--- src/rtl/flip_sequencer.sv ---
//------------------------------------------------------------------------------
// flip_sequencer
//
// Purpose:
//   Initiator-side controller for the word adapter's st_read/st_write
//   interface. Walks a rectangle of multi-byte words stored in byte-wide BRAM
//   in row-major order. For every word it requests a read, waits for
//   flip_ready, byte-reverses the returned word, requests a write-back to the
//   same address and waits for wrt_done. The adapter is the only BRAM master;
//   this block only issues one-cycle requests and waits for the acks.
//
// Parameters:
//   DATA_WIDTH      bits per BRAM byte lane
//   WORD_BYTES      bytes per word (also the column address step)
//   TIMEOUT_CYCLES  cycles to wait for an ack before aborting the pass (>= 2)
//
// Ports:
//   clk          in   system clock, rising edge
//   reset        in   asynchronous, active-high reset
//   start        in   begin a rectangle pass (only looked at while idle)
//   rect_base    in   byte address of word (row 0, col 0)
//   rect_cols    in   words per row (0 = empty rectangle)
//   rect_rows    in   rows (0 = empty rectangle)
//   row_pitch    in   byte stride between rows
//   st_read      out  one-cycle read request to the adapter
//   st_write     out  one-cycle write request to the adapter
//   base_addr    out  word byte address, held through the ack
//   write_data   out  byte-reversed word, held through wrt_done
//   read_data    in   word from the adapter, valid with flip_ready
//   flip_ready   in   read complete (one-cycle pulse)
//   wrt_done     in   write complete (one-cycle pulse)
//   busy         out  high from start acceptance until done
//   done         out  one-cycle pulse at the end of a pass (normal or abort)
//   err          out  sticky timeout flag, cleared by the next accepted start
//   words_done   out  words fully written back in this pass (saturating)
//
// All outputs are registered. Request strobes, done and busy are produced by
// the datapath register block from the current state, so st_read appears in
// the cycle after RD_REQ, done in the cycle after DONE, and st_write in the
// cycle right after the flip_ready that completed the read.
//------------------------------------------------------------------------------
`timescale 1ns/1ps

module flip_sequencer #(
    parameter int DATA_WIDTH     = 8,
    parameter int WORD_BYTES     = 2,
    parameter int TIMEOUT_CYCLES = 64
) (
    input  logic                             clk,
    input  logic                             reset,
    input  logic                             start,
    input  logic [7:0]                       rect_base,
    input  logic [3:0]                       rect_cols,
    input  logic [3:0]                       rect_rows,
    input  logic [7:0]                       row_pitch,
    output logic                             st_read,
    output logic                             st_write,
    output logic [7:0]                       base_addr,
    output logic [WORD_BYTES*DATA_WIDTH-1:0] write_data,
    input  logic [WORD_BYTES*DATA_WIDTH-1:0] read_data,
    input  logic                             flip_ready,
    input  logic                             wrt_done,
    output logic                             busy,
    output logic                             done,
    output logic                             err,
    output logic [7:0]                       words_done
);

    localparam int                WORD_W    = WORD_BYTES * DATA_WIDTH;
    localparam int                TCNT_W    = $clog2(TIMEOUT_CYCLES);
    localparam logic [7:0]        COL_STEP  = 8'(WORD_BYTES);
    localparam logic [TCNT_W-1:0] TCNT_LAST = TCNT_W'(TIMEOUT_CYCLES - 1);

    typedef enum logic [2:0] {
        IDLE,
        RD_REQ,
        RD_WAIT,
        WR_REQ,
        WR_WAIT,
        ADVANCE,
        DONE
    } state_t;

    state_t state;
    state_t state_next;

    // Pass parameters captured at start acceptance.
    logic [3:0] cols_q;
    logic [3:0] rows_q;
    logic [7:0] pitch_q;

    // Walk position. row_base and col_off track the byte address
    // incrementally, so no multiplier is needed; both wrap modulo 256.
    logic [3:0] col;
    logic [3:0] row;
    logic [7:0] row_base;
    logic [7:0] col_off;

    logic [TCNT_W-1:0] tcount;

    // Decoded conditions shared by the FSM and the datapath.
    logic              accept;
    logic              empty_rect;
    logic              rd_ack;
    logic              wr_ack;
    logic              wait_expired;
    logic              col_last;
    logic              last_word;
    logic [WORD_W-1:0] flipped;

    //--------------------------------------------------------------------------
    // Condition decode
    //--------------------------------------------------------------------------
    // NOTE: every signal written in an always_comb gets a default at the top,
    // so no path through the block can leave it unassigned and infer a latch.
    always_comb begin
        accept       = 1'b0;
        empty_rect   = 1'b0;
        rd_ack       = 1'b0;
        wr_ack       = 1'b0;
        wait_expired = 1'b0;
        col_last     = 1'b0;
        last_word    = 1'b0;

        accept     = (state == IDLE) && start;
        empty_rect = (rect_cols == 4'd0) || (rect_rows == 4'd0);

        // Only the ack belonging to the current wait state counts; the other
        // one, and any ack outside a wait state, is ignored.
        rd_ack = (state == RD_WAIT) && flip_ready;
        wr_ack = (state == WR_WAIT) && wrt_done;

        // tcount is 0 in the first waiting cycle, so reaching TCNT_LAST with
        // no ack means TIMEOUT_CYCLES waiting cycles have gone by.
        wait_expired = (((state == RD_WAIT) && !flip_ready) ||
                        ((state == WR_WAIT) && !wrt_done)) &&
                       (tcount == TCNT_LAST);

        col_last  = (col == cols_q - 4'd1);
        last_word = col_last && (row == rows_q - 4'd1);
    end

    // Byte reversal: byte b of the write word is byte (WORD_BYTES-1-b) of
    // the read word.
    always_comb begin
        flipped = '0;
        for (int b = 0; b < WORD_BYTES; b++) begin
            flipped[b*DATA_WIDTH +: DATA_WIDTH] =
                read_data[(WORD_BYTES-1-b)*DATA_WIDTH +: DATA_WIDTH];
        end
    end

    //--------------------------------------------------------------------------
    // FSM: state register
    //--------------------------------------------------------------------------
    // NOTE: sequential blocks use non-blocking assignments only, so every
    // register samples pre-edge values regardless of statement order.
    always_ff @(posedge clk or posedge reset) begin
        if (reset) begin
            state <= IDLE;
        end else begin
            state <= state_next;
        end
    end

    //--------------------------------------------------------------------------
    // FSM: next-state logic
    //--------------------------------------------------------------------------
    always_comb begin
        state_next = state;
        unique case (state)
            IDLE: begin
                if (accept) begin
                    state_next = empty_rect ? DONE : RD_REQ;
                end
            end
            RD_REQ: begin
                state_next = RD_WAIT;
            end
            RD_WAIT: begin
                if (rd_ack) begin
                    state_next = WR_REQ;
                end else if (wait_expired) begin
                    state_next = DONE;
                end
            end
            WR_REQ: begin
                state_next = WR_WAIT;
            end
            WR_WAIT: begin
                if (wr_ack) begin
                    state_next = ADVANCE;
                end else if (wait_expired) begin
                    state_next = DONE;
                end
            end
            ADVANCE: begin
                state_next = last_word ? DONE : RD_REQ;
            end
            DONE: begin
                state_next = IDLE;
            end
            default: begin
                state_next = IDLE;
            end
        endcase
    end

    //--------------------------------------------------------------------------
    // Datapath and registered outputs
    //--------------------------------------------------------------------------
    always_ff @(posedge clk or posedge reset) begin
        if (reset) begin
            st_read    <= 1'b0;
            st_write   <= 1'b0;
            base_addr  <= '0;
            write_data <= '0;
            busy       <= 1'b0;
            done       <= 1'b0;
            err        <= 1'b0;
            words_done <= '0;
            cols_q     <= '0;
            rows_q     <= '0;
            pitch_q    <= '0;
            col        <= '0;
            row        <= '0;
            row_base   <= '0;
            col_off    <= '0;
            tcount     <= '0;
        end else begin
            // Single-cycle strobes: high for exactly one cycle each.
            st_read  <= (state == RD_REQ);
            st_write <= rd_ack;
            done     <= (state == DONE);

            if (accept) begin
                cols_q     <= rect_cols;
                rows_q     <= rect_rows;
                pitch_q    <= row_pitch;
                row_base   <= rect_base;
                col_off    <= '0;
                col        <= '0;
                row        <= '0;
                err        <= 1'b0;
                words_done <= '0;
                busy       <= 1'b1;
            end

            // busy drops in the same cycle that done rises.
            if (state == DONE) begin
                busy <= 1'b0;
            end

            // The address is computed once per word and then held through
            // both the read and the write-back.
            if (state == RD_REQ) begin
                base_addr <= row_base + col_off;
            end

            // The timeout counter restarts on entry to each wait state.
            if ((state == RD_REQ) || (state == WR_REQ)) begin
                tcount <= '0;
            end else if ((state == RD_WAIT) || (state == WR_WAIT)) begin
                tcount <= tcount + TCNT_W'(1);
            end

            // read_data is only valid with flip_ready; reverse it on the way in
            // so write_data is ready alongside st_write.
            if (rd_ack) begin
                write_data <= flipped;
            end

            if (wr_ack && (words_done != 8'hFF)) begin
                words_done <= words_done + 8'd1;
            end

            // An aborted word is not counted; err stays set until next start.
            if (wait_expired) begin
                err <= 1'b1;
            end

            if (state == ADVANCE) begin
                if (col_last) begin
                    col      <= '0;
                    col_off  <= '0;
                    row      <= row + 4'd1;
                    row_base <= row_base + pitch_q;
                end else begin
                    col     <= col + 4'd1;
                    col_off <= col_off + COL_STEP;
                end
            end
        end
    end

endmodule

--- config.mk ---
export PLATFORM = asap7
export DESIGN_NAME = flip_sequencer
export DESIGN_NICKNAME = d
export VERILOG_FILES = /design/src/rtl/flip_sequencer.sv
export SDC_FILE = /design/constraint.sdc
export NUM_CORES = 1
export LEC_CHECK = 0
export BUFFER_PORTS_ARGS = -buffer_cell BUFx2_ASAP7_75t_R
export CORE_MARGIN = 1.2
export CORE_UTILIZATION = 48
export CORNER = WC
export CTS_CLUSTER_SIZE = 40
export DETAILED_ROUTE_END_ITERATION = 10
export PLACE_DENSITY_LB_ADDON = 0.15
export SYNTH_ARGS = -nofsm -noshare
export SYNTH_HDL_FRONTEND = slang
export SYNTH_SLANG_ARGS = --single-unit
export TNS_END_PERCENT = 50
--- constraint.sdc ---
# times in ps, capacitances in fF
create_clock -name clk -period 560 [get_ports clk]
set_input_delay 112 -clock clk [delete_from_list [all_inputs] [get_ports clk]]
set_output_delay 112 -clock clk [all_outputs]
set_load 1 [all_outputs]
==> Word level (Yosys, flattened, before mapping) <==
Cells that the tools add are included.
{ "classes": {"mux": 26, "n_eq_ne": 11, "reduce_logical": 22, "addsub": 9} }
{ "op_table": {"columns": ["operator", "n"], "rows": [
  ["$mux 8", 7],
  ["$mux 4", 6],
  ["$mux 3", 6],
  ["$pmux 3 s6", 1],
  ["$add 8x8->8", 2],
  ["$mux 6", 2],
  ["$reduce_bool 2->1", 5],
  ["$eq 3x3->1 const B", 3],
  ["$add 4x1->4 const B", 2],
  ["$add 8x1->8 const B", 1],
  ["$add 8x2->8 const B", 1],
  ["$eq 4x4->1", 2],
  ["$logic_and 1x1->1", 8],
  ["$logic_not 4->1", 2],
  ["$ne 8x8->1 const B", 1],
  ["$sub 4x1->4 const B", 2],
  ["$add 6x1->6 const B", 1],
  ["$eq 3x2->1 const B", 2],
  ["$eq 6x6->1 const B", 1],
  ["$logic_or 1x1->1", 4],
  ["$mux 1", 4],
  ["$eq 3x1->1 const B", 1],
  ["$logic_not 3->1", 1],
  ["$logic_not 1->1", 2],
  ["$ne 2x2->1 const B", 1]
]} }
{ "totals": {"ff_bits": 86, "output_inout_bits": 37} }

==> Logic depth before layout (Yosys ltp) <==
Gate-level depths: netlist (run 1).
{ "depth": {"word_depth": 7, "ltp_mapped": 9, "mapped_depth_nobuf": 8} }

==> Least setup slack after synthesis (run 1) <==
No wires, ideal clock.
{ "synth_path": {"kind": "reg2reg", "from": "register col_off[1]", "to": "register base_addr[7]", "t_required_ps": 525.6, "setup_ps": 34.4, "slack_ps": 65.1, "t_arrival_ps": 460.6, "path_stages_with_launch": 10, "n_path_buf": 1, "path_cell_list": "DFFASRHQNx1 BUFx2 NOR2x1 FAx1 MAJx2 MAJx2 MAJx2 MAJx2 XNOR2x2 OA21x2"} }
{ "synth_via": {"elab_chain_cells": 1} }
{ "synth_rtl": {"columns": ["element", "line_no", "text"], "rows": [
  ["from (decl)", "97", "logic [7:0] col_off;"],
  ["from (signal assigned)", "290", "col_off <= col_off + COL_STEP;"],
  ["$add 8x8->8", "257", "base_addr <= row_base + col_off;"],
  ["to (signal assigned)", "257", null],
  ["to (decl)", "58", "output logic [7:0] base_addr,"]
]} }
No other way between the ends.
A chain may end at the register's enable or synchronous reset.

==> Worst setup path in the final report (run 1) <==
{ "layout_path": {"from": "register row_base[1]", "to": "register row_base[6]"} }
{ "layout_via": {"elab_chain_cells": 3} }
{ "layout_rtl": {"columns": ["element", "line_no", "text"], "rows": [
  ["from (decl)", "96", "logic [7:0] row_base;"],
  ["from (signal assigned)", "240", "row_base <= rect_base;"],
  ["from (signal assigned)", "287", "row_base <= row_base + pitch_q;"],
  ["$add 8x8->8", "287", null],
  ["$mux 8", "283", "if (col_last) begin"],
  ["$mux 8", "282", "if (state == ADVANCE) begin"]
]} }
No other way between the ends.

==> impl_metrics.tcl, run 1 <==
set metrics [dict create \
    outcome "finished clean" \
    cpPeakStageDelay_ps 131 \
    final_layout_size_suffix_gt1_frac 0.373 \
    min_from "row_pitch[7]" \
    globalRoutem4Util 0.0258 \
    yosysUniqueCellTypes 44 \
    yosysSeqAreaShare 0.439 \
    numCtsBuffers 9 \
    core_area_um2 150 \
    slowest_stage "DFFASRHQNx1" \
    clock_path_buffers 2 \
    yosysWarningCount 1 \
    floorplan.initialDensity 0.490 \
    area_growth_pct 17.2 \
    crit_path_end "row_base[6]" \
    relSlewSlack 0.439 \
    drv_slew 0 \
    path_cells "INVx1 > FAx1 > MAJx2 > OA221x2 > OR3x1 > XNOR2x2 > AO21x1 > AO21x1" \
    cts.sinks 85 \
    cap_violations 0 \
    grt_max_degree 52 \
    pwr_density_cell_nw_per_um2 8570 \
    skew_ps 5.97 \
    final_area_um2 85.9 \
    ant_nets 0 \
    route.vias.total 5050 \
    cp.arrival_ps 585 \
    grt_overflow 0 \
    ys_ff_latch 85 \
    antenna_cells 0 \
    die_area_um2 218 \
    critPathLaunch "row_base[1]" \
    cts_tree "built" \
    finalCritPeriodShare 0.924 \
    dp_hpwl_mm 1.02 \
    cts.clk_slew.worst_paths_ps 39 \
    peakVddDrop_v 0.00212 \
    grt_use_total 0.0784 \
    synth_comb_area_leader "compound AO/OA/AOI/OAI gates" \
    grtUsagem2 0.174 \
    viasPerCell 6.53 \
    synthAdderAreaFrac 0.0199 \
    r2r-start "row_base[1]" \
    synth.avg_cell_area_um2 0.141 \
    drc_errors 0 \
    worstMarginPinSlew_ps 180 \
    yosysTopAreaCellShare 0.439 \
    fmax_mhz 1930 \
    rows 45 \
    ff2ff_path_depth 8 \
    dieWidth_um 14.8 \
    synthFlopType "DFFASRHQNx1" \
    synthArstFlopShare 1.00 \
    layout.nets 725 \
    synthSimpleGateAreaFrac 0.175 \
    hold_depth 2 \
    die_h_um 14.8 \
    crit_fanout 6 \
    post-place-ws_ps 51.5 \
    hold_violations 0 \
    regToRegSetupSlack_ps 43 \
    power.leakage_nw 832 \
    hp-class "input port to register" \
    first_global_vias 4857 \
    synth_compound_area_frac 0.212 \
    top_usage_layer "M2" \
    insertion_delay_ps 95 \
    fin_cells 773 \
    final.setup.worst_slack_ps 42.7 \
    synth_xor_xnor_area_share 0.0712 \
    dp_cells 757 \
    start_kind "register" \
    tns_ps 0 \
    synth.area.top_cells "DFFASRHQNx1 (44%), OA21x2 (6.7%), INVx1 (4.8%), AO21x1 (4.3%), XNOR2x2 (3.9%)" \
    yosys.area.top_type "DFFASRHQNx1" \
    drt_iter0_drc 153 \
    finalSetupViolations 0 \
    critical_path_class "register to register" \
    grt_setup_unrepaired "false" \
    cts_resized 0 \
    cts_setup_buffers 0 \
    portBuffers 81 \
    place_congestion 0.572 \
    postPlaceCellArea_um2 84.1 \
    firstDrtPassIters 3 \
    grt_pass1_wl_mm 2.20 \
    rr_endpoint "row_base[6]" \
    m3_usage 0.157 \
    syn_inst 521 \
    wl_per_cell_um 1.77 \
    required_ps 628 \
    io_pins 82 \
    cts-root-buf "BUFx4" \
    ctsHoldBuffers 0 \
    synth_area_um2 73.3 \
    crit_top_cell "AO21x1" \
    worstSetupEndpointType "register" \
    wl_mm 1.37 \
    cts_htree_levels 3 \
    period_minus_slack_ps 517 \
]
[routing by layer]
layer / routed length [um] / share of wire
M2: 549 / 0.40
M4: 107 / 0.078
M3: 670 / 0.49
M5: 44 / 0.032
M6: 0 / 0
M7: 0 / 0
[worst min-delay path by stage]
stage            endpoint  slack, ps
2_1_floorplan        busy         80
6_report       pitch_q[7]         46
5_1_grt        pitch_q[3]         37
4_1_cts        pitch_q[3]         42
3_5_place_dp         busy         84
3_3_place_gp         busy         84
[critical path, delay by kind of cell, from the launching register on]
family / cells / cell delay [ps]
adder cells (fa/ha/maj): 2 / 109
buffers and inverters: 1 / 49
AO/OA/AOI/OAI: 3 / 107
XOR/XNOR: 1 / 47
AND/OR/NAND/NOR: 1 / 47
flip-flops: 1 / 131
[power breakdown]
part	internal, mW	total [mW]	leakage [nW]	switching [mW]
registers	0.206	0.256	196	0.0503
clock network	0.0418	0.0908	31.9	0.0490
logic	0.212	0.389	604	0.177
total	0.459	0.736	832	0.276
[sequential cells by signal, summed over array words and instances, names as in the netlist, 3 cells and up]
signal	count
tcount	6
words_done	8
pitch_q	8
rows_q	4
row_base	8
col	4
col_off	7
row	4
base_addr	8
state	3
write_data	16
cols_q	4
[layout make-up]
cell class / instances / area [um^2]
multi-input cells: 323 / 35.1
flip-flops and latches: 85 / 32.2
well taps: 90 / 2.62
clock buffers: 12 / 1.50
repair buffers: 92 / 6.85
tie cells: 85 / 3.72
inverters: 82 / 3.65
clock inverters: 4 / 0.335
fillers: 855 / 63.6
[cell families after synthesis]
family | Yosys count
AO/OA/AOI/OAI | 141
XOR/XNOR | 32
adder cells (fa/ha/maj) | 10
buffers and inverters | 112
flip-flops | 85
other | 1
AND/OR/NAND/NOR | 140
[layout by cell type, fill, tap and decap left out, types with 3 or more instances in the layout]
| cell type | instances |
|---|---|
| AND2x2 | 16 |
| AND2x4 | 3 |
| AND3x1 | 16 |
| AND4x1 | 3 |
| AO21x1 | 36 |
| AO21x2 | 4 |
| AO32x1 | 10 |
| AOI21x1 | 7 |
| AOI22x1 | 3 |
| BUFx2 | 90 |
| BUFx4 | 9 |
| DFFASRHQNx1 | 85 |
| INVx1 | 80 |
| MAJx2 | 8 |
| NAND2x1 | 28 |
| NOR2x1 | 10 |
| OA211x2 | 4 |
| OA21x2 | 48 |
| OA22x2 | 3 |
| OAI21x1 | 11 |
| OAI22x1 | 7 |
| OR2x2 | 28 |
| OR3x1 | 24 |
| OR4x1 | 6 |
| TIEHIx1 | 85 |
| XNOR2x1 | 6 |
| XNOR2x2 | 18 |
| XOR2x2 | 8 |
[synth_stat cells (7+ instances only)]
| master | count |
|---|---|
| AND2x2 | 16 |
| AND3x1 | 16 |
| AO21x1 | 36 |
| AO32x1 | 10 |
| AOI21x1 | 7 |
| BUFx2 | 21 |
| BUFx3 | 7 |
| DFFASRHQNx1 | 85 |
| INVx1 | 81 |
| MAJx2 | 8 |
| NAND2x1 | 28 |
| NOR2x1 | 10 |
| OA21x2 | 48 |
| OAI21x1 | 11 |
| OAI22x1 | 7 |
| OR2x2 | 28 |
| OR3x1 | 24 |
| XNOR2x2 | 18 |
| XOR2x2 | 8 |
[per-stage QoR]
step	utilization	power (mW)	hold WS [ps]
2_1_floorplan	-	0.592	79.8
3_3_place_gp	0.562	0.644	83.8
3_5_place_dp	0.562	0.650	84.3
4_1_cts	0.575	0.740	41.9
5_1_grt	0.575	0.768	36.9
6_report	0.575	0.736	45.9
Power figures use the tool's default switching activity.
==> run 2, diff against run 1 <==
Settings changed: ABC_AREA from default to 1, BUFFER_PORTS_ARGS -buffer_cell BUFx2_ASAP7_75t_R to -buffer_cell BUFx4_ASAP7_75t_R, CAP_MARGIN from default to 20.
==> impl_metrics.tcl, run 2 <==
set metrics [dict create \
    synth.area.top_cells "DFFASRHQNx1 (41%), NOR2x1 (7.8%), AO21x1 (5.9%), INVx1 (5.6%), OAI21x1 (5.4%)" \
    core_area_um2 158 \
    hp-class "input port to async pin" \
    cap_violations 0 \
    fill_cells 856 \
    slowest_stage "DFFASRHQNx1" \
    antenna_cells 0 \
    peakVddDrop_v 0.00175 \
    period_minus_slack_ps 498 \
    hold_ws_ps 53.1 \
    cts.sinks 85 \
    cts-root-buf "BUFx4" \
    multi_input_area_um2 39.4 \
    cpPeakStageDelay_ps 138 \
    skew_ps 6.48 \
    yosysSeqAreaShare 0.412 \
    synthTopCellsByCount "INVx1 (100), DFFASRHQNx1 (85), NOR2x1 (70), AO21x1 (53), NAND2x1 (47)" \
    cp.arrival_ps 563 \
    drc_errors 0 \
    ctsHoldBuffers 0 \
    dieWidth_um 15.2 \
    register_area_um2 32.2 \
    cts_setup_buffers 0 \
    cts_htree_levels 3 \
    power.leakage_nw 937 \
    layout.nets 790 \
    cp_num_buf_inv 3 \
    p_total_mw 0.736 \
    pwr_density_cell_nw_per_um2 7860 \
    hold_violations 0 \
    crit_fanout 8 \
    outcome "finished clean" \
    yosysTopAreaCellShare 0.412 \
    mostFrequentLayoutCells "INVx1 (99), BUFx4 (90), DFFASRHQNx1 (85), TIEHIx1 (85), NOR2x1 (70)" \
    ant_nets 0 \
    cts.clk_slew.worst_paths_ps 40 \
    viasPerCell 6.00 \
    yosysWarningCount 1 \
    ys_ff_latch 85 \
    synth_most_common_cell "INVx1" \
    grt_overflow 0 \
    wl_per_cell_um 1.64 \
    worstMarginPinSlew_ps 251 \
    die_h_um 15.2 \
    tns_ps 0 \
    top_register "write_data" \
    final_layout_size_suffix_gt1_frac 0.259 \
    grt_setup_unrepaired "false" \
    floorplan.initialDensity 0.497 \
    place_congestion 0.549 \
    critical_path_class "register to register" \
    clock_path_buffers 2 \
    rows 46 \
    synthArstFlopShare 1.00 \
    cts_tree "built" \
    fmax_mhz 2010 \
    final_common_cell "INVx1" \
    io_pins 82 \
    relSlewSlack 0.217 \
    firstDrtPassIters 3 \
    grt_pass1_wl_mm 2.30 \
    grt_max_degree 61 \
    area_growth_pct 19.6 \
    route.vias.total 5040 \
    first_global_vias 4943 \
    drv_slew 0 \
    portBuffers 81 \
    postPlaceCellArea_um2 92.1 \
    wl_mm 1.38 \
    crit_family "flip-flops" \
    finalSetupViolations 0 \
    worstSetupEndpointType "register" \
    finalCritPeriodShare 0.890 \
    path_cells "INVx2 > NOR2x1 > INVx1 > NAND2x1 > NAND2x2 > NOR2x2 > AOI21x1 > BUFx2 > OAI21x1 > NAND3x1" \
    synth_area_um2 78.3 \
    die_area_um2 230 \
    insertion_delay_ps 96 \
    synthFlopType "DFFASRHQNx1" \
    start_kind "register" \
    required_ps 625 \
    yosysUniqueCellTypes 38 \
    cts_resized 0 \
    syn_inst 575 \
    dp_hpwl_mm 1.13 \
    drt_iter0_drc 133 \
    numCtsBuffers 9 \
    synth.avg_cell_area_um2 0.136 \
    yosys.area.top_type "DFFASRHQNx1" \
    final_area_um2 93.6 \
    largest_register_ffs 16 \
    grt_use_total 0.0768 \
]
-- run 2: cell types whose count changed after synthesis, moves of 20 or more --
| cell | delta |
|---|---|
| NOR2x1 | +60 |
| AOI21x1 | +20 |
| OR2x2 | -27 |
| OAI21x1 | +25 |
| OA21x2 | -42 |
-- run 2: worst reg2reg max path: stages (launching register included) --
cell and delay [ps]:
DFFASRHQNx1 138, INVx2 29, NOR2x1 26, INVx1 26, NAND2x1 24, NAND2x2 28
NOR2x2 20, AOI21x1 62, BUFx2 68, OAI21x1 22, NAND3x1 27
-- run 2: metal layers --
layer	track usage	part of all wire	vias up	routed length, um
M4	0.0217	0.077	43	106
M2	0.171	0.40	2759	557
M1	-	-	2049	-
M7	0	0	-	0
M3	0.157	0.49	189	673
M6	0	0	0	0
M5	0.0256	0.030	0	42
-- run 2: final cells by class --
| class | instances | area share |
|---|---|---|
| sequential | 85 | 0.344 |
| clock inverter | 5 | 0.00467 |
| multi-input combinational | 361 | 0.420 |
| tie | 85 | 0.0397 |
| timing repair buffer | 93 | 0.0989 |
| tap | 92 | 0.0286 |
| clock buffer | 11 | 0.0114 |
| inverter | 108 | 0.0523 |
-- run 2: where the power goes --
group	switching (mW)	internal, mW
Clock	0.0491	0.0292
Sequential	0.0568	0.190
Combinational	0.210	0.201
-- run 2: path summary, 6_finish.rpt --
kind	start	end	slack (ps)	depth (start not counted)
max reg2reg	cols_q[0]	row_base[6]	62	10
min in group clk	rect_rows[1]	rows_q[1]	54	2
max in group asynchronous	reset	col_off[6]	367	3
min reg2reg	base_addr[5]	base_addr[5]	81	1
min	reset	base_addr[2]	53	2
max	cols_q[0]	row_base[6]	62	10
-- run 2: stage by stage --
step | setup slack [ps] | utilization | cells
global placement | 78.0 | 0.585 | 824
floorplan | 53.8 | - | 659
finish | 61.5 | 0.594 | 840
CTS | 58.7 | 0.594 | 840
global route | 41.3 | 0.594 | 840
detailed placement | 64.3 | 0.585 | 824
-- run 2: cells by family (layout without fill, tap and decap cells) --
kind of cell               count (synthesis)  count (layout)  share of synthesized area
xor gates and xnor gates                  37              37                     0.0762
DFF                                       85              85                      0.412
and+or+nand+nor                          175             175                      0.211
AOI/OAI and AO/OA                        146             146                      0.209
buffers and inverters                    128             217                     0.0851
other                                      1              85                   0.000559
adders and majority gates                  3               3                    0.00689
